This run uses the IHP SG13G2 PDK with a modified .lib file. The gates' delay, capacitance and power values were changed, so the results differ from those of the original IHP SG13G2. The other PDK files (.lef, .gds, wire RC) are unchanged.

--- config.mk ---
export PLATFORM = ihp-sg13g2
export DESIGN_NAME = karatsuba_18b_uc_flat
export DESIGN_NICKNAME = d
export VERILOG_FILES = /design/src/rtl/karatsuba_18b_uc_pkg.sv /design/src/rtl/karatsuba_18b_uc_if.sv /design/src/rtl/karatsuba_18b_uc_done_tracker.sv /design/src/rtl/karatsuba_18b_uc.sv /design/src/flat_wrapper.sv
export SDC_FILE = /design/constraint.sdc
export NUM_CORES = 1
export LEC_CHECK = 0
export BUFFER_PORTS_ARGS = -buffer_cell sg13g2_buf_1
export CAP_MARGIN = 5
export CORE_AREA = 18 18 81 84
export DETAILED_ROUTE_END_ITERATION = 12
export DIE_AREA = 0 0 99 102
export LIB_FILES = /design/modified/sg13g2_stdcell_typ_1p20V_25C.lib
export MAX_ROUTING_LAYER = Metal4
export PLACE_DENSITY_LB_ADDON = 0.3
export SKIP_LAST_GASP = 1
export SLEW_MARGIN = 20
export SYNTH_ARGS = -nofsm -noshare
export SYNTH_HDL_FRONTEND = slang
export SYNTH_SLANG_ARGS = --single-unit
--- constraint.sdc ---
create_clock -name clk -period 1.1 [get_ports clk]
set_input_delay 0.22 -clock clk [delete_from_list [all_inputs] [get_ports clk]]
set_output_delay 0.22 -clock clk [all_outputs]
set_load 0.1 [all_outputs]
--- src/rtl/karatsuba_18b_uc_pkg.sv ---
// Shared definitions for the 18x18 Karatsuba multiplier control unit:
// state encoding, datapath select codes and the per-state control word.
package karatsuba_18b_uc_pkg;

    typedef enum logic [3:0] {
        ST_IDLE   = 4'd0,
        ST_LOAD_A = 4'd1,
        ST_LOAD_B = 4'd2,
        ST_WAIT   = 4'd3,
        ST_Z02    = 4'd4,
        ST_Z1     = 4'd5,
        ST_HILO   = 4'd6,
        ST_MERGE  = 4'd7,
        ST_DONE   = 4'd8
    } state_t;

    // Adder A operand sources
    localparam logic [1:0] SEL_A_A_HI = 2'd0;
    localparam logic [1:0] SEL_A_B_HI = 2'd1;
    localparam logic [1:0] SEL_A_KARA = 2'd2;
    localparam logic [1:0] SEL_A_REGS = 2'd3;

    // Adder B operand sources
    localparam logic [1:0] SEL_B_A_LO  = 2'd0;
    localparam logic [1:0] SEL_B_B_LO  = 2'd1;
    localparam logic [1:0] SEL_B_REG3  = 2'd2;
    localparam logic [1:0] SEL_B_KARA2 = 2'd3;

    // Which sub-product feeds the A-side kara path
    localparam logic SEL_A1_KARA3 = 1'b0;
    localparam logic SEL_A1_KARA1 = 1'b1;

    // shamt=1 shifts the kara path by 18 and the reg3 path by 9
    localparam logic SHAMT_NONE = 1'b0;
    localparam logic SHAMT_HI   = 1'b1;

    typedef struct packed {
        logic       start1;
        logic       start2;
        logic       start3;
        logic [1:0] sel_alu_a;
        logic [1:0] sel_alu_b;
        logic       sel_alu_a1;
        logic       shamt;
        logic       sub;
        logic       load_reg1;
        logic       load_reg2;
        logic       load_reg3;
        logic       busy;
        logic       done;
    } ctrl_t;

endpackage

--- src/rtl/karatsuba_18b_uc_if.sv ---
// Handshake and datapath-control bundle between the multiply sequencer,
// the Karatsuba control unit and the datapath.
interface karatsuba_18b_uc_if;

    // Valid/ready semantics: start is a request sampled only while the unit is
    // idle (busy=0); done or err is a single-cycle response that ends the request.
    logic       start;
    logic       done1;
    logic       done2;
    logic       done3;
    logic       start1;
    logic       start2;
    logic       start3;
    logic [1:0] sel_alu_a;
    logic [1:0] sel_alu_b;
    logic       sel_alu_a1;
    logic       shamt;
    logic       sub;
    logic       load_reg1;
    logic       load_reg2;
    logic       load_reg3;
    logic       busy;
    logic       done;
    logic       err;

    modport master (
        output start, done1, done2, done3,
        input  start1, start2, start3, sel_alu_a, sel_alu_b, sel_alu_a1,
               shamt, sub, load_reg1, load_reg2, load_reg3, busy, done, err
    );

    modport slave (
        input  start, done1, done2, done3,
        output start1, start2, start3, sel_alu_a, sel_alu_b, sel_alu_a1,
               shamt, sub, load_reg1, load_reg2, load_reg3, busy, done, err
    );

endinterface

--- src/rtl/karatsuba_18b_uc_done_tracker.sv ---
// Sticky completion flags for the three sub-multipliers plus the WAIT
// timeout counter; both are cleared when a new operation is launched.
module karatsuba_18b_uc_done_tracker #(
    parameter int TIMEOUT_CYCLES = 64
) (
    input  logic       clk,
    input  logic       reset,
    input  logic       i_clear,
    input  logic       i_capture,
    input  logic       i_count,
    input  logic [2:0] i_done,
    output logic       o_all_done,
    output logic       o_timeout
);

    localparam int CW = $clog2(TIMEOUT_CYCLES + 1);

    logic [2:0]    r_flags;
    logic [CW-1:0] r_count;

    always_ff @(posedge clk or posedge reset) begin
        if (reset) begin
            r_flags <= 3'b000;
            r_count <= '0;
        end else if (i_clear) begin
            r_flags <= 3'b000;
            r_count <= '0;
        end else begin
            if (i_capture) begin
                r_flags <= r_flags | i_done;
            end
            if (i_count && !o_timeout) begin
                r_count <= r_count + 1'b1;
            end
        end
    end

    // A done arriving this cycle counts immediately, saving a WAIT cycle
    assign o_all_done = &(r_flags | i_done);
    assign o_timeout  = (r_count == CW'(TIMEOUT_CYCLES - 1));

endmodule

--- src/rtl/karatsuba_18b_uc.sv ---
// Control FSM for the 18x18 Karatsuba datapath: launches the three 10b
// sub-multipliers, waits for them, then sequences the z1 and product merges.
module karatsuba_18b_uc
    import karatsuba_18b_uc_pkg::*;
#(
    parameter int TIMEOUT_CYCLES = 64
) (
    input  logic               clk,
    input  logic               reset,
    karatsuba_18b_uc_if.slave  bus,
    output state_t             o_dbg_state
);

    state_t r_state;
    state_t w_next;
    logic   r_err;
    logic   w_err_next;
    ctrl_t  w_ctrl;
    logic   w_clear;
    logic   w_capture;
    logic   w_count;
    logic   w_all_done;
    logic   w_timeout;

    assign w_clear   = (r_state == ST_LOAD_A);
    assign w_capture = (r_state == ST_LOAD_B) || (r_state == ST_WAIT);
    assign w_count   = (r_state == ST_WAIT);

    karatsuba_18b_uc_done_tracker #(
        .TIMEOUT_CYCLES(TIMEOUT_CYCLES)
    ) u_tracker (
        .clk        (clk),
        .reset      (reset),
        .i_clear    (w_clear),
        .i_capture  (w_capture),
        .i_count    (w_count),
        .i_done     ({bus.done3, bus.done2, bus.done1}),
        .o_all_done (w_all_done),
        .o_timeout  (w_timeout)
    );

    always_ff @(posedge clk or posedge reset) begin
        if (reset) begin
            r_state <= ST_IDLE;
            r_err   <= 1'b0;
        end else begin
            r_state <= w_next;
            r_err   <= w_err_next;
        end
    end

    always_comb begin
        w_next     = r_state;
        w_err_next = 1'b0;
        w_ctrl     = '0;
        case (r_state)
            ST_IDLE: begin
                if (bus.start) begin
                    w_next = ST_LOAD_A;
                end
            end
            ST_LOAD_A: begin
                // reg2 captures a_hi+a_lo, which becomes the kara3 A operand
                w_ctrl.sel_alu_a = SEL_A_A_HI;
                w_ctrl.sel_alu_b = SEL_B_A_LO;
                w_ctrl.load_reg2 = 1'b1;
                w_ctrl.start1    = 1'b1;
                w_ctrl.start2    = 1'b1;
                w_ctrl.busy      = 1'b1;
                w_next           = ST_LOAD_B;
            end
            ST_LOAD_B: begin
                w_ctrl.sel_alu_a = SEL_A_B_HI;
                w_ctrl.sel_alu_b = SEL_B_B_LO;
                w_ctrl.start3    = 1'b1;
                w_ctrl.busy      = 1'b1;
                w_next           = ST_WAIT;
            end
            ST_WAIT: begin
                // Keep b_hi+b_lo on the adder so kara3's operand stays stable
                w_ctrl.sel_alu_a = SEL_A_B_HI;
                w_ctrl.sel_alu_b = SEL_B_B_LO;
                w_ctrl.busy      = 1'b1;
                if (w_all_done) begin
                    w_next = ST_Z02;
                end else if (w_timeout) begin
                    w_next     = ST_IDLE;
                    w_err_next = 1'b1;
                end
            end
            ST_Z02: begin
                w_ctrl.sel_alu_a  = SEL_A_KARA;
                w_ctrl.sel_alu_a1 = SEL_A1_KARA1;
                w_ctrl.shamt      = SHAMT_NONE;
                w_ctrl.sel_alu_b  = SEL_B_KARA2;
                w_ctrl.load_reg3  = 1'b1;
                w_ctrl.busy       = 1'b1;
                w_next            = ST_Z1;
            end
            ST_Z1: begin
                w_ctrl.sel_alu_a  = SEL_A_KARA;
                w_ctrl.sel_alu_a1 = SEL_A1_KARA3;
                w_ctrl.shamt      = SHAMT_NONE;
                w_ctrl.sel_alu_b  = SEL_B_REG3;
                w_ctrl.sub        = 1'b1;
                w_ctrl.load_reg3  = 1'b1;
                w_ctrl.busy       = 1'b1;
                w_next            = ST_HILO;
            end
            ST_HILO: begin
                w_ctrl.sel_alu_a  = SEL_A_KARA;
                w_ctrl.sel_alu_a1 = SEL_A1_KARA1;
                w_ctrl.shamt      = SHAMT_HI;
                w_ctrl.sel_alu_b  = SEL_B_KARA2;
                w_ctrl.load_reg1  = 1'b1;
                w_ctrl.load_reg2  = 1'b1;
                w_ctrl.busy       = 1'b1;
                w_next            = ST_MERGE;
            end
            ST_MERGE: begin
                w_ctrl.sel_alu_a = SEL_A_REGS;
                w_ctrl.sel_alu_b = SEL_B_REG3;
                w_ctrl.shamt     = SHAMT_HI;
                w_ctrl.load_reg1 = 1'b1;
                w_ctrl.load_reg2 = 1'b1;
                w_ctrl.busy      = 1'b1;
                w_next           = ST_DONE;
            end
            ST_DONE: begin
                w_ctrl.done = 1'b1;
                w_next      = ST_IDLE;
            end
            default: begin
                w_next = ST_IDLE;
            end
        endcase
    end

    assign bus.start1     = w_ctrl.start1;
    assign bus.start2     = w_ctrl.start2;
    assign bus.start3     = w_ctrl.start3;
    assign bus.sel_alu_a  = w_ctrl.sel_alu_a;
    assign bus.sel_alu_b  = w_ctrl.sel_alu_b;
    assign bus.sel_alu_a1 = w_ctrl.sel_alu_a1;
    assign bus.shamt      = w_ctrl.shamt;
    assign bus.sub        = w_ctrl.sub;
    assign bus.load_reg1  = w_ctrl.load_reg1;
    assign bus.load_reg2  = w_ctrl.load_reg2;
    assign bus.load_reg3  = w_ctrl.load_reg3;
    assign bus.busy       = w_ctrl.busy;
    assign bus.done       = w_ctrl.done;
    assign bus.err        = r_err;

    assign o_dbg_state = r_state;

endmodule

--- src/flat_wrapper.sv ---
// flat-port wrapper written by rule: the top's interface ports become plain ports
module karatsuba_18b_uc_flat import karatsuba_18b_uc_pkg::*;
#(
    parameter int TIMEOUT_CYCLES = 64
)
  (clk, reset, o_dbg_state, bus_start, bus_done1, bus_done2, bus_done3, bus_start1, bus_start2, bus_start3, bus_sel_alu_a, bus_sel_alu_b, bus_sel_alu_a1, bus_shamt, bus_sub, bus_load_reg1, bus_load_reg2, bus_load_reg3, bus_busy, bus_done, bus_err);
  karatsuba_18b_uc_if bus_i ();
  input  logic clk;
  input  logic reset;
  output state_t o_dbg_state;
  input wire logic [$bits(bus_i.start)-1:0] bus_start;
  input wire logic [$bits(bus_i.done1)-1:0] bus_done1;
  input wire logic [$bits(bus_i.done2)-1:0] bus_done2;
  input wire logic [$bits(bus_i.done3)-1:0] bus_done3;
  output wire logic [$bits(bus_i.start1)-1:0] bus_start1;
  output wire logic [$bits(bus_i.start2)-1:0] bus_start2;
  output wire logic [$bits(bus_i.start3)-1:0] bus_start3;
  output wire logic [$bits(bus_i.sel_alu_a)-1:0] bus_sel_alu_a;
  output wire logic [$bits(bus_i.sel_alu_b)-1:0] bus_sel_alu_b;
  output wire logic [$bits(bus_i.sel_alu_a1)-1:0] bus_sel_alu_a1;
  output wire logic [$bits(bus_i.shamt)-1:0] bus_shamt;
  output wire logic [$bits(bus_i.sub)-1:0] bus_sub;
  output wire logic [$bits(bus_i.load_reg1)-1:0] bus_load_reg1;
  output wire logic [$bits(bus_i.load_reg2)-1:0] bus_load_reg2;
  output wire logic [$bits(bus_i.load_reg3)-1:0] bus_load_reg3;
  output wire logic [$bits(bus_i.busy)-1:0] bus_busy;
  output wire logic [$bits(bus_i.done)-1:0] bus_done;
  output wire logic [$bits(bus_i.err)-1:0] bus_err;
  assign bus_i.start = bus_start;
  assign bus_i.done1 = bus_done1;
  assign bus_i.done2 = bus_done2;
  assign bus_i.done3 = bus_done3;
  assign bus_start1 = bus_i.start1;
  assign bus_start2 = bus_i.start2;
  assign bus_start3 = bus_i.start3;
  assign bus_sel_alu_a = bus_i.sel_alu_a;
  assign bus_sel_alu_b = bus_i.sel_alu_b;
  assign bus_sel_alu_a1 = bus_i.sel_alu_a1;
  assign bus_shamt = bus_i.shamt;
  assign bus_sub = bus_i.sub;
  assign bus_load_reg1 = bus_i.load_reg1;
  assign bus_load_reg2 = bus_i.load_reg2;
  assign bus_load_reg3 = bus_i.load_reg3;
  assign bus_busy = bus_i.busy;
  assign bus_done = bus_i.done;
  assign bus_err = bus_i.err;
  karatsuba_18b_uc #(.TIMEOUT_CYCLES(TIMEOUT_CYCLES)) u_core (.clk(clk), .reset(reset), .bus(bus_i), .o_dbg_state(o_dbg_state));
endmodule
--- ihp-sg13g2_excerpts/config.mk ---
# Some lines of ihp-sg13g2/config.mk
# The design's config.mk overrides what is set with ?=.
export DONT_USE_CELLS += \
sg13g2_lgcp_1 \
sg13g2_sighold \
sg13g2_slgcp_1 \
sg13g2_dfrbp_2
export CORE_MARGIN ?= 17.5
export PLACE_DENSITY ?= 0.65
export MIN_ROUTING_LAYER    ?= Metal2
export MAX_ROUTING_LAYER    ?= Metal5
--- ihp-sg13g2_excerpts/tech.lef ---
# Some lines of ihp-sg13g2/lef/sg13g2_tech.lef
LAYER Metal2
  TYPE ROUTING ;
  DIRECTION VERTICAL ;
  PITCH 0.48 ;
  WIDTH 0.20 ;
END Metal2
LAYER Metal3
  TYPE ROUTING ;
  DIRECTION HORIZONTAL ;
  PITCH 0.42 ;
  WIDTH 0.20 ;
END Metal3
LAYER Metal4
  TYPE ROUTING ;
  DIRECTION VERTICAL ;
  PITCH 0.48 ;
  WIDTH 0.20 ;
END Metal4
LAYER Metal5
  TYPE ROUTING ;
  DIRECTION HORIZONTAL ;
  PITCH 0.42 ;
  WIDTH 0.20 ;
END Metal5
# Some lines of ihp-sg13g2/lef/sg13g2_stdcell.lef
SITE CoreSite
  CLASS CORE ;
  SIZE 0.48 BY 3.78 ;
END CoreSite
--- ihp-sg13g2_excerpts/setRC.tcl ---
# Some lines of ihp-sg13g2/setRC.tcl
# Resistance in kohm and capacitance in pF, per um of wire. Final timing uses extracted values instead.
set_layer_rc -layer Metal2 -resistance 2.53519E-03 -capacitance 1.69121E-04
set_layer_rc -layer Metal3 -resistance 1.54329E-03 -capacitance 1.82832E-04
set_layer_rc -layer Metal4 -resistance 6.31424E-04 -capacitance 1.66454E-04
set_layer_rc -layer Metal5 -resistance 6.84051E-04 -capacitance 8.57431E-05
set_wire_rc -signal -resistance 2.07259E-03 -capacitance 1.73072E-04
set_wire_rc -clock -resistance 2.48603E-03 -capacitance 1.44812E-04
--- ihp-sg13g2_excerpts/modified/cells.lib ---
/* modified .lib: these are not the original PDK's values */
/* An excerpt, not the whole library; the values are the modified ones that the flow read. Cells:
   for some kinds of gate, the type with the most instances after synthesis (run 1). It also covers
   part of the worst setup path after layout (run 1). Delay tables are given for some arcs of that
   path, cut to the rows and columns near its slews and loads. Further tables are examples, with
   their first few index points only. Everything else is left out. */
/* /design/modified/sg13g2_stdcell_typ_1p20V_25C.lib (modified) */
library (sg13g2_stdcell_typ_1p20V_25C) {
  delay_model : table_lookup;
  capacitive_load_unit (1,pf);
  leakage_power_unit : "1pW";
  time_unit : "1ns";
  voltage_unit : "1V";
  nom_voltage : 1.2;
  power_lut_template (POWER_7x7ds1) {
    variable_1 : input_transition_time;
    variable_2 : total_output_net_capacitance;
  }
  lu_table_template (TIMING_DELAY_7x7ds1) {
    variable_1 : input_net_transition;
    variable_2 : total_output_net_capacitance;
  }
  power_lut_template (passive_POWER_7x1ds1) {
    variable_1 : input_transition_time;
  }
  cell (sg13g2_a21oi_1) {
    area : 9.072;
    cell_leakage_power : 293.061;
    pin (Y) {
      direction : "output";
      function : "!((A1*A2)+B1)";
      timing () {
        related_pin : "A1";
        timing_sense : negative_unate;
        timing_type : combinational;
        cell_rise (TIMING_DELAY_7x7ds1) {
          index_1 ("0.0186, 0.0966, 0.174");
          index_2 ("0.001, 0.0234, 0.039");
          values ( \
            "0.0370591, 0.141175, 0.212301", \
            "0.0573918, 0.166818, 0.238279", \
            "0.0685219, 0.188377, 0.260747" \
          );
        }
      }
      internal_power () {
        related_pin : "B1";
        rise_power (POWER_7x7ds1) {
          index_1 ("0.0186, 0.0966");
          index_2 ("0.001, 0.0234");
          values ( \
            "0.00244731, 0.00293559", \
            "0.00238244, 0.00266401" \
          );
        }
      }
    }
    pin (A1) {
      direction : "input";
      capacitance : 0.00286322;
      rise_capacitance : 0.00283662;
      fall_capacitance : 0.00288982;
    }
    pin (A2) {
      direction : "input";
      capacitance : 0.00289702;
      rise_capacitance : 0.00294103;
      fall_capacitance : 0.002853;
    }
    pin (B1) {
      direction : "input";
      capacitance : 0.00273438;
      rise_capacitance : 0.00280136;
      fall_capacitance : 0.0026674;
    }
  }
  cell (sg13g2_and2_1) {
    area : 9.072;
    cell_leakage_power : 217.424;
    pin (X) {
      direction : "output";
      function : "(A*B)";
    }
    pin (A) {
      direction : "input";
      capacitance : 0.00205947;
      rise_capacitance : 0.00206094;
      fall_capacitance : 0.002058;
    }
    pin (B) {
      direction : "input";
      capacitance : 0.00205426;
      rise_capacitance : 0.0020975;
      fall_capacitance : 0.00201102;
    }
  }
  cell (sg13g2_and2_2) {
    area : 10.8864;
    pin (X) {
      direction : "output";
      function : "(A*B)";
      timing () {
        related_pin : "B";
        timing_sense : positive_unate;
        timing_type : combinational;
        cell_rise (TIMING_DELAY_7x7ds1) {
          index_1 ("0.0186, 0.0966, 0.174");
          index_2 ("0.001, 0.0468");
          values ( \
            "0.0855179, 0.162576", \
            "0.118786, 0.196543", \
            "0.143162, 0.222656" \
          );
        }
      }
    }
    pin (A) {
      direction : "input";
      capacitance : 0.0020563;
      rise_capacitance : 0.00205954;
      fall_capacitance : 0.00205305;
    }
    pin (B) {
      direction : "input";
      capacitance : 0.00206811;
      rise_capacitance : 0.00211524;
      fall_capacitance : 0.00202097;
    }
  }
  cell (sg13g2_buf_1) {
    area : 7.2576;
    cell_leakage_power : 144.515;
    pin (X) {
      direction : "output";
      function : "A";
      timing () {
        related_pin : "A";
        timing_sense : positive_unate;
        timing_type : combinational;
        cell_fall (TIMING_DELAY_7x7ds1) {
          index_1 ("0.0186, 0.0966");
          index_2 ("0.001, 0.0234, 0.039");
          values ( \
            "0.0437396, 0.0895495, 0.118502", \
            "0.0709495, 0.117973, 0.146981" \
          );
        }
      }
    }
    pin (A) {
      direction : "input";
      capacitance : 0.00176544;
      rise_capacitance : 0.00178833;
      fall_capacitance : 0.00174256;
    }
  }
  cell (sg13g2_buf_2) {
    area : 9.072;
    pin (X) {
      direction : "output";
      function : "A";
      timing () {
        related_pin : "A";
        timing_sense : positive_unate;
        timing_type : combinational;
        cell_rise (TIMING_DELAY_7x7ds1) {
          index_1 ("0.0186, 0.0966");
          index_2 ("0.078, 0.1296");
          values ( \
            "0.141073, 0.200792", \
            "0.173005, 0.232683" \
          );
        }
      }
    }
    pin (A) {
      direction : "input";
      capacitance : 0.00204302;
      rise_capacitance : 0.00207714;
      fall_capacitance : 0.00200891;
    }
  }
  cell (sg13g2_dfrbpq_1) {
    area : 48.9888;
    cell_leakage_power : 1368.18;
    pin (Q) {
      direction : "output";
      function : "IQ";
    }
    pin (CLK) {
      direction : "input";
      capacitance : 0.00218805;
      rise_capacitance : 0.00234579;
      fall_capacitance : 0.00200402;
      internal_power () {
        rise_power (passive_POWER_7x1ds1) {
          index_1 ("0.0186, 0.0966");
          values ( \
            "0.010384, 0.0100209" \
          );
        }
      }
    }
    pin (D) {
      direction : "input";
      capacitance : 0.0011215;
      rise_capacitance : 0.00111353;
      fall_capacitance : 0.00112948;
    }
    pin (RESET_B) {
      direction : "input";
      capacitance : 0.00401846;
      rise_capacitance : 0.00402631;
      fall_capacitance : 0.00401192;
    }
    ff (IQ,IQN) {
      clear : "RESET_B'";
      clocked_on : "CLK";
      next_state : "D";
    }
  }
  cell (sg13g2_dfrbpq_2) {
    area : 50.8032;
    pin (Q) {
      direction : "output";
      function : "IQ";
      timing () {
        related_pin : "CLK";
        timing_sense : non_unate;
        timing_type : rising_edge;
        cell_fall (TIMING_DELAY_7x7ds1) {
          index_1 ("0.0186, 0.0966, 0.174");
          index_2 ("0.001, 0.0468");
          values ( \
            "0.18014, 0.247503", \
            "0.220723, 0.288008", \
            "0.248063, 0.315343" \
          );
        }
      }
    }
    pin (CLK) {
      direction : "input";
      capacitance : 0.00219546;
      rise_capacitance : 0.00235347;
      fall_capacitance : 0.00201111;
    }
    pin (D) {
      direction : "input";
      capacitance : 0.00112439;
      rise_capacitance : 0.00111653;
      fall_capacitance : 0.00113226;
    }
    pin (RESET_B) {
      direction : "input";
      capacitance : 0.00405327;
      rise_capacitance : 0.00406145;
      fall_capacitance : 0.00404645;
    }
    ff (IQ,IQN) {
      clear : "RESET_B'";
      clocked_on : "CLK";
      next_state : "D";
    }
  }
  cell (sg13g2_inv_1) {
    area : 5.4432;
    cell_leakage_power : 80.6441;
    pin (Y) {
      direction : "output";
      function : "!(A)";
      timing () {
        related_pin : "A";
        timing_sense : negative_unate;
        timing_type : combinational;
        cell_rise (TIMING_DELAY_7x7ds1) {
          index_1 ("0.0186, 0.0966, 0.174");
          index_2 ("0.001, 0.0234, 0.039");
          values ( \
            "0.0146009, 0.0602768, 0.0909773", \
            "0.0282817, 0.0904391, 0.122363", \
            "0.0351161, 0.114331, 0.149978" \
          );
        }
      }
    }
    pin (A) {
      direction : "input";
      capacitance : 0.00255203;
      rise_capacitance : 0.00259809;
      fall_capacitance : 0.00250598;
    }
  }
  cell (sg13g2_nand2_1) {
    area : 7.2576;
    cell_leakage_power : 147.055;
    pin (Y) {
      direction : "output";
      function : "!(A*B)";
      timing () {
        related_pin : "A";
        timing_sense : negative_unate;
        timing_type : combinational;
        cell_rise (TIMING_DELAY_7x7ds1) {
          index_1 ("0.0186, 0.0966");
          index_2 ("0.001, 0.0234");
          values ( \
            "0.0286247, 0.109444", \
            "0.0550691, 0.163186" \
          );
        }
      }
    }
    pin (A) {
      direction : "input";
      capacitance : 0.00251076;
      rise_capacitance : 0.00254705;
      fall_capacitance : 0.00247447;
    }
    pin (B) {
      direction : "input";
      capacitance : 0.00259096;
      rise_capacitance : 0.00269355;
      fall_capacitance : 0.00248837;
    }
  }
  cell (sg13g2_nor2_1) {
    area : 7.2576;
    cell_leakage_power : 177.456;
    pin (Y) {
      direction : "output";
      function : "!(A+B)";
      timing () {
        related_pin : "A";
        timing_sense : negative_unate;
        timing_type : combinational;
        cell_rise (TIMING_DELAY_7x7ds1) {
          index_1 ("0.0186, 0.0966");
          index_2 ("0.001, 0.0234, 0.039");
          values ( \
            "0.0377531, 0.155625, 0.236426", \
            "0.0590495, 0.183636, 0.264709" \
          );
        }
      }
      internal_power () {
        related_pin : "B";
        rise_power (POWER_7x7ds1) {
          index_1 ("0.0186, 0.0966");
          index_2 ("0.001, 0.0234, 0.039");
          values ( \
            "0.00266232, 0.00316028, 0.00316326", \
            "0.00256289, 0.00285839, 0.00290072" \
          );
        }
      }
    }
    pin (A) {
      direction : "input";
      capacitance : 0.0022501;
      rise_capacitance : 0.00222901;
      fall_capacitance : 0.00227119;
    }
    pin (B) {
      direction : "input";
      capacitance : 0.0021601;
      rise_capacitance : 0.00221465;
      fall_capacitance : 0.00210555;
    }
  }
  cell (sg13g2_o21ai_1) {
    area : 9.072;
    cell_leakage_power : 239.35;
    pin (Y) {
      direction : "output";
      function : "!((A1+A2)*B1)";
      timing () {
        related_pin : "A1";
        timing_sense : negative_unate;
        timing_type : combinational;
        cell_rise (TIMING_DELAY_7x7ds1) {
          index_1 ("0.0186, 0.0966, 0.174");
          index_2 ("0.001, 0.0234, 0.039");
          values ( \
            "0.0755309, 0.252699, 0.374012", \
            "0.107744, 0.289316, 0.410949", \
            "0.128689, 0.320654, 0.442733" \
          );
        }
      }
    }
    pin (A1) {
      direction : "input";
      capacitance : 0.00364127;
      rise_capacitance : 0.00374131;
      fall_capacitance : 0.00354123;
    }
    pin (A2) {
      direction : "input";
      capacitance : 0.00360785;
      rise_capacitance : 0.00380974;
      fall_capacitance : 0.00340595;
    }
    pin (B1) {
      direction : "input";
      capacitance : 0.0034664;
      rise_capacitance : 0.00356359;
      fall_capacitance : 0.00336921;
    }
  }
  cell (sg13g2_or2_1) {
    area : 9.072;
    cell_leakage_power : 247.024;
    pin (X) {
      direction : "output";
      function : "(A+B)";
      timing () {
        related_pin : "A";
        timing_sense : positive_unate;
        timing_type : combinational;
        cell_rise (TIMING_DELAY_7x7ds1) {
          index_1 ("0.0186, 0.0966");
          index_2 ("0.001, 0.0234");
          values ( \
            "0.0518574, 0.112554", \
            "0.086048, 0.147226" \
          );
        }
      }
    }
    pin (A) {
      direction : "input";
      capacitance : 0.0017775;
      rise_capacitance : 0.0017707;
      fall_capacitance : 0.0017843;
    }
    pin (B) {
      direction : "input";
      capacitance : 0.00165393;
      rise_capacitance : 0.00169125;
      fall_capacitance : 0.00161659;
    }
  }
  cell (sg13g2_xnor2_1) {
    area : 14.5152;
    cell_leakage_power : 331.104;
    pin (Y) {
      direction : "output";
      function : "!(A^B)";
      timing () {
        related_pin : "A";
        timing_sense : non_unate;
        timing_type : combinational;
        cell_rise (TIMING_DELAY_7x7ds1) {
          index_1 ("0.0186, 0.0966, 0.174");
          index_2 ("0.001, 0.0234, 0.039");
          values ( \
            "0.0456927, 0.156589, 0.232131", \
            "0.0688278, 0.18361, 0.259458", \
            "0.0831996, 0.206948, 0.283452" \
          );
        }
      }
    }
    pin (A) {
      direction : "input";
      capacitance : 0.00477852;
      rise_capacitance : 0.00480673;
      fall_capacitance : 0.00475031;
    }
    pin (B) {
      direction : "input";
      capacitance : 0.00432506;
      rise_capacitance : 0.00434317;
      fall_capacitance : 0.00430696;
    }
  }
}
# results with the modified .lib
* Yosys cells after proc, flatten, opt, wreduce, memory -nomap -nowiden *
Cells that the tools add are included.

storage, ports and cells
  register bits after elaboration = 15
  memories kept = 0
  logic and storage cells = 52
  bits in writable memories = 0
  bits in read-only memories = 0
  latch bits = 0

operators by class
  reductions and logical operators = 14
  order comparisons = 0
  mux-type cells = 21
  divide/modulo/power cells = 0
  bitwise operators = 1
  $add $sub $neg = 1
  multiply operators = 0
  shifts and indexed selects = 0
  eq/ne operators = 11

operators by type and width
  operator                                                               number
  4-bit case mux with 8 select lines                                     1
  4-bit by 3-bit equality test with 1-bit output, second input constant  4
  4-bit case mux with 4 select lines                                     1
  7-bit two-way mux                                                      2
  4-bit two-way mux                                                      3
  1-bit two-way mux                                                      11
  4-bit by 2-bit equality test with 1-bit output, second input constant  2
  2-bit OR reduction                                                     4
  7-bit by 1-bit adder with 7-bit output, second input constant          1
  7-bit by 6-bit equality test with 1-bit output, second input constant  1
  7-bit OR reduction                                                     1
  3-bit two-way mux                                                      2
  4-bit by 1-bit equality test with 1-bit output, second input constant  1
  4-bit equality test, second input constant                             1
  4-bit logical NOT                                                      1
  2-bit nonzero test                                                     2
  3-bit by 1-bit != test with 1-bit output, second input constant        1
  3-bit OR                                                               1
  3-bit AND reduction                                                    1
  3-bit OR reduction                                                     1
  2-bit two-way mux                                                      1
  2-bit != test, second input constant                                   1
  2-bit AND reduction                                                    1
  1-bit logical AND                                                      1
  other kinds (2)                                                        2

* Longest topological paths before layout *
Gate-level depths: netlist (run 1).

  word-level depth = 5
  gate-level depth with buffers = 6

* By module *
Synthesis (run 1) repeated with hierarchy kept, for this count alone.

unflattened totals
  cells, all modules = 97
  area, all modules = 1493.3 um^2

by module, submodules not included
  module                         area an instance (um^2)  cells an instance  sequential area each (um^2)  times used
  karatsuba_18b_uc_done_tracker  856.4                    51                 489.9                        1
  karatsuba_18b_uc               636.9                    46                 244.9                        1

* Worst setup path after synthesis (run 1) *
OpenSTA, ideal clock, no wires.

  path kind = reg2out
  start = register u_core.r_state[2], in the netlist u_core.o_dbg_state[2]
  end = output bus_sub
  cell stages (with the launch flop) = 4
  buffers on the path = 0
  path slack = -1020 ps
  arrival = 1900 ps
  path through = dfrbpq_1 nand2b_1 nor2_1 and2_1

between the ends
  word-level cells in the longest chain between the ends = 2

ends and longest elaborated chain
  element                                         RTL line                text
  from (decl)                                     karatsuba_18b_uc.sv:14  state_t r_state;
  from (signal assigned)                          karatsuba_18b_uc.sv:47  r_state <= w_next;
  4-bit by 3-bit equality test with 1-bit output  karatsuba_18b_uc.sv:56  case (r_state)
  1-bit two-way mux                               karatsuba_18b_uc.sv:56
  to (decl)                                       flat_wrapper.sv:22      output wire logic [$bits(bus_i.sub)-1:0] bus_sub;

No other way between the ends.

* Worst setup path after layout (run 1) *
  start = register u_core.r_state[3], in the netlist u_core.o_dbg_state[3]
  end = output bus_sel_alu_a[0]

between the ends
  word-level cells in the longest chain between the ends = 3
  elaborated cells on any way between the ends = 9
  those cells by class = eq/ne: 6; mux: 1; reduce/logical: 2

ends and longest elaborated chain
  element                                                                                                           RTL line                text
  4-bit by 2-bit equality test with 1-bit output or 4-bit by 3-bit equality test with 1-bit output (tied branches)  karatsuba_18b_uc.sv:56
  2-bit OR reduction (no source line)                                                                               n/a
  4-bit case mux with 4 select lines *                                                                              karatsuba_18b_uc.sv:56
  to (decl)                                                                                                         flat_wrapper.sv:18      output wire logic [$bits(bus_i.sel_alu_a)-1:0] bus_sel_alu_a;

Mark *: on every way between the ends. The rest lies on a longest branch, timed or not.

* Use of the excerpt's cells after synthesis (run 1) *
instances and area
  cell type         number  area (um^2)
  dfrbpq_1          15      734.8
  nor2_1            12      87.1
  inv_1             11      59.9
  a21oi_1           10      90.7
  and2_1            6       54.4
  o21ai_1           6       54.4
  buf_1             6       43.5
  nand2_1           6       43.5
  or2_1             3       27.2
  xnor2_1           1       14.5
  other types (15)  30      355.5
  all cells         106     1565.7

* Worst setup path after layout (run 1), arc by arc *
With extracted wires. A load is pins plus wire; the timer also models wire resistance, so a delay can differ from the table's value at that load.

start of the path
  path kind = reg2out
  launch clock arrival = 0.1432 ns

arc by arc
  cell type  timing arc  transitions   wire delay to the input (ns)  input transition (ns)  fanout  load (pF)  cell delay (ns)  output arrival (ns)
  dfrbpq_2   CLK -> Q    rise -> fall  0.0000                        0.0408                 3       0.0127     0.2088           0.3520
  buf_1      A -> X      fall -> fall  0.0001                        0.0353                 8       0.0356     0.1180           0.4701
  nor2_1     A -> Y      fall -> rise  0.0004                        0.0959                 1       0.0027     0.0682           0.5388
  and2_2     B -> X      rise -> rise  0.0000                        0.0435                 1       0.0025     0.0987           0.6375
  buf_2      A -> X      rise -> rise  0.0000                        0.0262                 1       0.1030     0.1718           0.8094

end of the path
  arrival = 0.8111 ns
  required time = 0.8800 ns
  path slack = 0.0689 ns

# results with the modified .lib
==> flow_summary_export.csv, run 1 <==
group,metric,value,unit
die,start_util,0.3905,
timing,tightest_slew,0.3545,ns
routing,wl_per_cell,22.46,µm
finish,num_antenna_cells,0,
logic_synthesis,yosys.area.top_type,"dfrbpq_1",
power_and_ir_drop,leakage,195.3,nW
critical_path,r2r_start,"u_core.u_tracker.r_count[0]",
status,outcome,"finished, final reports clean",
critical_path,crit_type,"flop to output port",
global_route,antenna_found_initial,0,
timing,slew_viol_final,0,
timing,hold_violations,0,
finish,nNetsFinal,151,
routing,antenna_left,0,
critical_path,worstSetupStartpoint,"u_core.o_dbg_state[3]",
critical_path,worstPathArrival,0.81,ns
critical_path,r2r_cells,4,
routing,drt_drc_violations_left,0,
timing,post-route-period-util,0.9374,
die,core_area,0.004010,mm²
finish,final_cell_mix,"buf_1 (25), buf_2 (15), dfrbpq_1 (11)",
routing,viasPerCell,5.786,
worst_hold_path,hp-start,"bus_done1",
die,die_area,0.01010,mm²
timing,fmax,969.8,MHz
routing,dr.pass1.iters,4,
global_route,grt-ovfl-total,0,
logic_synthesis,yosysSeqAreaShare,0.4693,
critical_path,end_kind,"output port",
die,num_rows,17,
timing,setup_violations,0,
power_and_ir_drop,peakVddDrop,18.80,mV
cts,numCtsBuffers,5,
finish,final_common_cell,"buf_1",
die,pin_count,26,
worst_hold_path,hold_path_class,"input pin to flop",
logic_synthesis,synth_cell_types,25,
logic_synthesis,yosysTopAreaCellShare,0.4693,
cts,path_clk_slew,0.04,ns
placement,post-place-cells,133,
timing,timing.slew.headroom,0.8586,
global_route,grt_max_degree,9,
power_and_ir_drop,power_density,1750,mW/mm²
critical_path,critPathMaxFanout,8,
cts,clk_latency,0.14,ns
logic_synthesis,syn-num-nets,112,
timing,layout_min_cycle_time,1.031,ns
die,taps,0,
global_route,grt_pass1_wl,5313,µm
finish,finish.utilization,0.4837,
routing,routed_wl,3256,µm
global_route,track_usage,0.06724,
routing,vias,839,
finish,final_cells,145,
critical_path,reg2reg_to,"u_core.u_tracker.r_count[5]",
global_route,grt_pass1_vias,816,
cts,cts_tree,"done",
critical_path,worstSetupEndpoint,"bus_sel_alu_a[0]",
timing,finalSetupTns,0,ns
timing,drv_fanout,0,
finish,fillers,263,
logic_synthesis,synth_area,0.001566,mm²
cts,clockBufferDepth,2,
timing,rsz0062_at_grt,"true",
cts,ctsHoldBuffers,0,
placement,portBuffers,25,
cts,h-tree-depth,2,
job,cap_violations,0,
placement,gp_congestion,0.5816,
critical_path,r2r_slack,0.12,ns
logic_synthesis,syn_inst,106,
finish,syn2layout_area_growth,23.87,%
logic_synthesis,synth_area_leaders,"dfrbpq_1 (47%), a21oi_1 (5.8%), nor2_1 (5.6%), inv_1 (3.8%), nand4_1 (3.5%)",
logic_synthesis,ys.warnings.count,1,
timing,clock-skew-final,0.006799,ns
placement,dp_hpwl,2482,µm
die,die_y,102,µm
routing,drt_iter0_markers,82,
die,fp.dieW,99,µm
cts,root_buffer,"buf_2",
cts,clock_sinks,15,
logic_synthesis,syn_avg_cell_area,14.77,µm²
finish,drive_gt1_frac,0.2690,
critical_path,cp-start-kind,"flop",
worst_hold_path,whs_path_depth,3,
logic_synthesis,ys_ff_latch,15,
critical_path,required,0.88,ns
-- worst min-delay path by stage --
| stage | to | slack [ns] |
|---|---|---|
| final | u_core.u_tracker.r_flags[0] | 0.23 |
| after global routing | u_core.u_tracker.r_flags[1] | 0.22 |
| after CTS | u_core.u_tracker.r_flags[0] | 0.23 |
| after detailed placement | u_core.u_tracker.r_count[5] | 0.28 |
| after global placement | u_core.u_tracker.r_count[1] | 0.27 |
| after floorplan | u_core.u_tracker.r_count[5] | 0.26 |
-- cells by family (layout without fill, tap and decap cells) --
family / Yosys count / in the layout / synth area share
simple gates: 47 / 47 / 0.2700
flops: 15 / 15 / 0.4693
buf+inv: 20 / 59 / 0.1055
xor+xnor: 1 / 1 / 0.009271
compound gates: 23 / 23 / 0.1459
-- flip-flops by register name (all words and copies together), names as in the netlist --
register	count
u_core.o_dbg_state	4
u_core.u_tracker.r_count	7
u_core.bus.err	1
u_core.u_tracker.r_flags	3
-- per-stage QoR --
step	instance area, µm²	total power [W]	setup WS, ns	hold slack (ns)
3_5_place_dp	1793	0.002983	0.1112	0.2806
6_report	1940	0.003394	0.06887	0.2342
5_1_grt	1940	0.003559	-0.002985	0.2230
4_1_cts	1883	0.003294	0.01798	0.2267
2_1_floorplan	1693	0.002815	-0.6257	0.2620
3_3_place_gp	1793	0.002950	0.1565	0.2730
-- power by group --
group | total [W] | internal, W | switching (W)
sequential | 0.00102 | 0.000934 | 0.0000853
clock | 0.000251 | 0.000140 | 0.000111
combinational | 0.00212 | 0.000642 | 0.00148
-- Yosys cell counts, drive strengths merged --
cell type / n
a21o: 2
a21oi: 10
a221oi: 1
a22oi: 4
and2: 6
and3: 1
and4: 1
buf: 9
dfrbpq: 15
inv: 11
nand2: 6
nand2b: 2
nand3: 3
nand4: 5
nor2: 13
nor2b: 1
nor3: 4
nor4: 1
o21ai: 6
or2: 3
or3: 1
xnor2: 1
-- worst max-delay path, stage by stage, from the launching register on --
cell and delay (ns):
dfrbpq_2 0.21, buf_1 0.12, nor2_1 0.07, and2_2 0.10, buf_2 0.17
-- final cells by class --
type                            count  area [µm²]  share of cell area
Clock inverter                      1       5.443            0.002806
Sequential cell                    15       742.1              0.3826
Inverter                           11       67.13             0.03461
Clock buffer                        6       52.62             0.02713
Multi-Input combinational cell     71       696.7              0.3592
Timing Repair Buffer               41       375.6              0.1936
-- per-layer routing --
metal / wire length [µm] / global-route usage / part of all wire / vias to the layer above
Metal5: 0 / - / 0 / -
Metal4: 127 / 0 / 0.039 / 0
Metal3: 1214 / 0.06763 / 0.37 / 31
Metal2: 1915 / 0.1340 / 0.59 / 362
Metal1: - / - / - / 446
-- repair_timing --
item | 4_1_cts | 5_1_grt
setup buffers | 2 | 3
pin swaps | 0 | 3
endpoints found under the setup margin | 4 | 7
gates resized for setup | 3 | 7
cloned | 0 | 0
(Power assumes the default switching activity.)
==> run 2: changes to the inputs <==
--- a/config.mk
+++ b/config.mk
@@ -8,11 +8,13 @@
 export BUFFER_PORTS_ARGS = -buffer_cell sg13g2_buf_1
 export CAP_MARGIN = 5
 export CORE_AREA = 18 18 81 84
+export CTS_BUF_LIST = sg13g2_buf_2 sg13g2_buf_4 sg13g2_buf_8
 export DETAILED_ROUTE_END_ITERATION = 12
 export DIE_AREA = 0 0 99 102
 export LIB_FILES = /design/modified/sg13g2_stdcell_typ_1p20V_25C.lib
 export MAX_ROUTING_LAYER = Metal4
 export PLACE_DENSITY_LB_ADDON = 0.3
+export RECOVER_POWER = 25
 export SKIP_LAST_GASP = 1
 export SLEW_MARGIN = 20
 export SYNTH_ARGS = -nofsm -noshare
# results with the modified .lib
==> run 2 against run 1 <==
Effect of this change: core utilization about the same; combinational power hardly changed; count of clock-buffer cells in the layout is the same; largest cell class unchanged; highest routed layer unchanged.
==> flow_summary_export.csv, run 2 (same netlist as run 1, synthesis figures left out) <==
group,metric,value,unit
finish,nNetsFinal,151,
critical_path,worst-path-buf-inv,2,
finish,largest-register,"u_core.u_tracker.r_count",
die,taps,0,
die,die_y,102,µm
timing,layout_min_cycle_time,1.028,ns
timing,clock-skew-final,0.006530,ns
finish,largest_reg_flops,7,
timing,holdWs,0.2345,ns
die,start_util,0.3905,
global_route,antenna_found_initial,0,
global_route,track_usage,0.06710,
die,fp.dieW,99,µm
timing,rsz0062_at_grt,"true",
critical_path,crit_family,"buffers and inverters",
cts,ctsHoldBuffers,0,
timing,fmax,972.6,MHz
power_and_ir_drop,power_density,1752,mW/mm²
critical_path,required,0.88,ns
global_route,grt_pass1_wl,5284,µm
cts,numCtsBuffers,5,
placement,gp_congestion,0.5816,
placement,portBuffers,25,
critical_path,cp.depth,4,
critical_path,r2r_slack,0.13,ns
critical_path,worst_path_max_delay_cell,"dfrbpq_2",
cts,root_buffer,"buf_2",
global_route,grt_pass1_vias,810,
cts,path_clk_slew,0.04,ns
die,pin_count,26,
routing,drt_iter0_markers,85,
placement,post-place-cells,133,
routing,drt_drc_violations_left,0,
timing,hold_violations,0,
timing,drv_fanout,0,
critical_path,r2r_start,"u_core.u_tracker.r_count[0]",
routing,routed_wl,3239,µm
cts,h-tree-depth,2,
cts,clockBufferDepth,2,
placement,place_area,0.001793,mm²
critical_path,reg2reg_to,"u_core.u_tracker.r_count[5]",
routing,viasPerCell,5.772,
cts,clock_sinks,15,
critical_path,worstSetupStartpoint,"u_core.o_dbg_state[3]",
job,cap_violations,0,
critical_path,critPathMaxFanout,8,
cts,cts_tree,"done",
worst_hold_path,hold_path_class,"input pin to flop",
finish,fillers,264,
finish,final_cell_mix,"buf_1 (24), buf_2 (16), dfrbpq_1 (11)",
finish,final_common_cell,"buf_1",
die,die_area,0.01010,mm²
die,core_area,0.004010,mm²
critical_path,worstPathArrival,0.81,ns
timing,slew_viol_final,0,
critical_path,worstSetupEndpoint,"bus_sel_alu_a[0]",
global_route,grt_max_degree,9,
finish,syn2layout_area_growth,23.99,%
power_and_ir_drop,leakage,194.8,nW
die,num_rows,17,
routing,vias,837,
critical_path,cp-start-kind,"flop",
global_route,grt-ovfl-total,0,
timing,tightest_slew,0.3545,ns
timing,post-route-period-util,0.9347,
routing,dr.pass1.iters,4,
status,outcome,"finished, final reports clean",
finish,seq_area,742.1,µm²
routing,wl_per_cell,22.34,µm
critical_path,crit_type,"flop to output port",
critical_path,end_kind,"output port",
finish,drive_gt1_frac,0.2759,
timing,setup_violations,0,
placement,dp_hpwl,2482,µm
finish,multi_input_area,696.7,µm²
power_and_ir_drop,peakVddDrop,18.80,mV
critical_path,r2r_cells,4,
finish,stdcell_area,0.001941,mm²
worst_hold_path,hp-start,"bus_done2",
timing,timing.slew.headroom,0.8586,
cts,clk_latency,0.14,ns
critical_path,crit_chain,"buf_1 > nor2_1 > and2_2 > buf_2",
finish,finish.utilization,0.4842,
routing,antenna_left,0,
finish,final_cells,145,
critical_path,max_stage_delay,0.21,ns
finish,num_antenna_cells,0,
[run 2: per-stage QoR]
| stage | power, W | setup slack (ns) | setup TNS [ns] |
|---|---|---|---|
| after detailed placement | 0.002983 | 0.1112 | 0 |
| after floorplan | 0.002815 | -0.6257 | -2.044 |
| after CTS | 0.003304 | 0.01800 | 0 |
| after global placement | 0.002950 | 0.1565 | 0 |
| after global routing | 0.003567 | -0.003140 | -0.003140 |
| final | 0.003402 | 0.07184 | 0 |
[run 2: timing repair]
action	in CTS	in global routing
setup buffers	2	3
pin swaps	0	3
setup endpoints to repair	4	7
gates resized for setup	3	7
[run 2: how the worst min path moves through the flow]
stage	endpoint	slack, ns	cells after the start
after global routing	u_core.u_tracker.r_flags[1]	0.22	3
after global placement	u_core.u_tracker.r_count[1]	0.27	2
after floorplan	u_core.u_tracker.r_count[5]	0.26	2
after detailed placement	u_core.u_tracker.r_count[5]	0.28	2
after CTS	u_core.u_tracker.r_flags[0]	0.23	3
final	u_core.u_tracker.r_flags[1]	0.23	3
[run 2: report_power, final]
part / total [W] / internal [W] / switching (W)
registers: 0.00102 / 0.000933 / 0.0000845
logic: 0.00212 / 0.000642 / 0.00148
clock network: 0.000260 / 0.000150 / 0.000110
[run 2: layout make-up]
type / instances / area share
Multi-Input combinational cell: 71 / 0.3589
Clock inverter: 1 / 0.002804
Timing Repair Buffer: 41 / 0.1935
Sequential cell: 15 / 0.3822
Clock buffer: 6 / 0.02804
Inverter: 11 / 0.03458
[run 2: worst reg2reg max path: stages (launching register included)]
cell and delay [ns]:
dfrbpq_1 0.23, and3_1 0.19, nand4_1 0.20, o21ai_1 0.14, a22oi_1 0.07
[run 2: metal layers]
metal	part of all wire	track usage	vias to the layer above	routed length, µm
Metal5	0	-	-	0
Metal4	0.045	0	0	147
Metal3	0.38	0.06689	32	1219
Metal2	0.58	0.1345	360	1872
Metal1	-	-	445	-
==> run 3: changes to the inputs <==
--- a/config.mk
+++ b/config.mk
@@ -14,7 +14,7 @@
 export LIB_FILES = /design/modified/sg13g2_stdcell_typ_1p20V_25C.lib
 export MAX_ROUTING_LAYER = Metal4
 export PLACE_DENSITY_LB_ADDON = 0.3
-export RECOVER_POWER = 25
+export RECOVER_POWER = 50
 export SKIP_LAST_GASP = 1
 export SLEW_MARGIN = 20
 export SYNTH_ARGS = -nofsm -noshare
==> constraint.sdc (replaced) <==
create_clock -name clk -period 1.1 [get_ports clk]
set_input_delay 0.055 -clock clk [delete_from_list [all_inputs] [get_ports clk]]
set_output_delay 0.055 -clock clk [all_outputs]
set_load 0.1 [all_outputs]
# results with the modified .lib
==> run 3 against run 2 <==
Effect of this change: sequential share of layout area grew 2.2 points; core utilization shrank 2.9 points; worst setup slack better by 0.026 ns; total power decreased by 7.3%; count of clock-buffer cells in the layout rose by 1; global-route usage fell by 0.56 points; combinational power fell by 13%; cell area decreased by 6.0%; via count down 5.9%; routed wire length shrank 9.9%; sequential power hardly changed.
==> flow_summary_export.csv, run 3 (same netlist as run 1, synthesis figures left out) <==
group,metric,value,unit
finish,stdcell_area,0.001825,mm²
placement,post-place-ws,0.1516,ns
die,num_rows,17,
global_route,grt_pass1_vias,818,
finish,multi_input_area,691.3,µm²
timing,hold_violations,0,
finish,fillers,262,
timing,tightest_slew,0.3532,ns
routing,vias,788,
placement,gp_congestion,0.5720,
job,cap_violations,0,
routing,drt_drc_violations_left,0,
placement,dp_hpwl,2369,µm
finish,final_cells,139,
timing,finalSetupTns,0,ns
critical_path,crit_chain,"nand2b_1 > nor2_2 > buf_1",
cts,clock_sinks,15,
routing,routed_wl,2918,µm
die,start_util,0.3905,
critical_path,r2r_slack,0.13,ns
cts,numCtsBuffers,5,
worst_hold_path,hold_path_class,"input pin to flop",
timing,setup_violations,0,
critical_path,required,1.04,ns
timing,post-route-period-util,0.9110,
critical_path,end_kind,"output port",
die,fp.dieW,99,µm
cts,clockBufferDepth,2,
routing,dr.pass1.iters,4,
global_route,antenna_found_initial,0,
timing,rsz0062_at_grt,"false",
timing,layout_min_cycle_time,1.002,ns
timing,drv_fanout,0,
die,taps,0,
cts,path_clk_slew,0.04,ns
power_and_ir_drop,power_density,1728,mW/mm²
cts,postCtsSetupRepairBufs,0,
routing,antenna_left,0,
cts,ctsHoldBuffers,0,
routing,wl_per_cell,20.99,µm
cts,root_buffer,"buf_2",
placement,portBuffers,25,
finish,seq_area,738.5,µm²
timing,fmax,997.9,MHz
critical_path,critPathMaxFanout,8,
finish,finish.utilization,0.4552,
finish,num_antenna_cells,0,
die,die_area,0.01010,mm²
die,die_y,102,µm
finish,final_common_cell,"buf_1",
die,core_area,0.004010,mm²
placement,place_area,0.001760,mm²
finish,drive_gt1_frac,0.1942,
finish,syn2layout_area_growth,16.57,%
routing,viasPerCell,5.669,
timing,clock-skew-final,0.008872,ns
cts,h-tree-depth,2,
global_route,grt_max_degree,9,
finish,final_cell_mix,"buf_1 (26), buf_2 (15), dfrbpq_1 (13)",
timing,timing.slew.headroom,0.8591,
critical_path,max_stage_delay,0.30,ns
timing,slew_viol_final,0,
die,pin_count,26,
power_and_ir_drop,leakage,204.6,nW
routing,drt_iter0_markers,64,
worst_hold_path,whs_path_depth,3,
global_route,grt-ovfl-total,0,
timing,layout_setup_ws,0.09786,ns
critical_path,cp-start-kind,"flop",
finish,largest-register,"u_core.u_tracker.r_count",
critical_path,crit_type,"flop to output port",
placement,post-place-cells,131,
finish,largest_reg_flops,7,
status,outcome,"finished, final reports clean",
cts,clk_latency,0.14,ns
global_route,track_usage,0.06148,
critical_path,worstPathArrival,0.95,ns
critical_path,worst_path_max_delay_cell,"buf_1",
cts,cts_tree,"done",
power_and_ir_drop,peakVddDrop,31.57,mV
global_route,grt_pass1_wl,4780,µm
critical_path,r2r_cells,4,
cts,cts_resized,0,
finish,nNetsFinal,144,
run 3: changes by cell type in the layout (fill, tap and decap cells not counted), sizes merged:
cell	change
buf	-6
run 3: report_power, final:
part / switching, W / internal [W]
combinational: 0.00141 / 0.000443
clock: 0.000105 / 0.000174
sequential: 0.0000961 / 0.000929
total: 0.00161 / 0.00155
run 3: layer usage:
| metal | wire (µm) | vias up | track usage | part of all wire |
|---|---|---|---|---|
| Metal1 | - | 430 | - | - |
| Metal2 | 1586 | 343 | 0.1138 | 0.54 |
| Metal3 | 1223 | 15 | 0.06875 | 0.42 |
| Metal4 | 107 | 0 | 0 | 0.037 |
| Metal5 | 0 | - | - | 0 |
run 3: worst max-delay path, delay by kind of cell (launching register included):
kind | cells | cell delay [ns]
buf+inv | 1 | 0.30
flops | 1 | 0.24
simple gates | 2 | 0.28
run 3: worst paths after layout:
kind,from,to
hold reg to reg,u_core.u_tracker.r_count[6],u_core.u_tracker.r_count[6]
setup / recovery,u_core.o_dbg_state[2],bus_shamt
max in group asynchronous,reset,u_core.u_tracker.r_count[2]
setup reg to reg,u_core.u_tracker.r_count[0],u_core.u_tracker.r_count[5]
min in group asynchronous,reset,u_core.u_tracker.r_count[6]
hold / removal,bus_done1,u_core.u_tracker.r_flags[0]
run 3: metrics by stage:
step | hold slack [ns] | power (W)
6_report | 0.06020 | 0.003155
5_1_grt | 0.05916 | 0.003329
4_1_cts | 0.05239 | 0.003189
3_5_place_dp | 0.2095 | 0.002906
3_3_place_gp | 0.2095 | 0.002886
2_1_floorplan | 0.1445 | 0.002647
run 3: cell type report:
type,instances,area share
Clock buffer,7,0.03479
Sequential cell,15,0.4046
Timing Repair Buffer,34,0.1431
Multi-Input combinational cell,71,0.3787
Inverter,11,0.03579
Clock inverter,1,0.002982
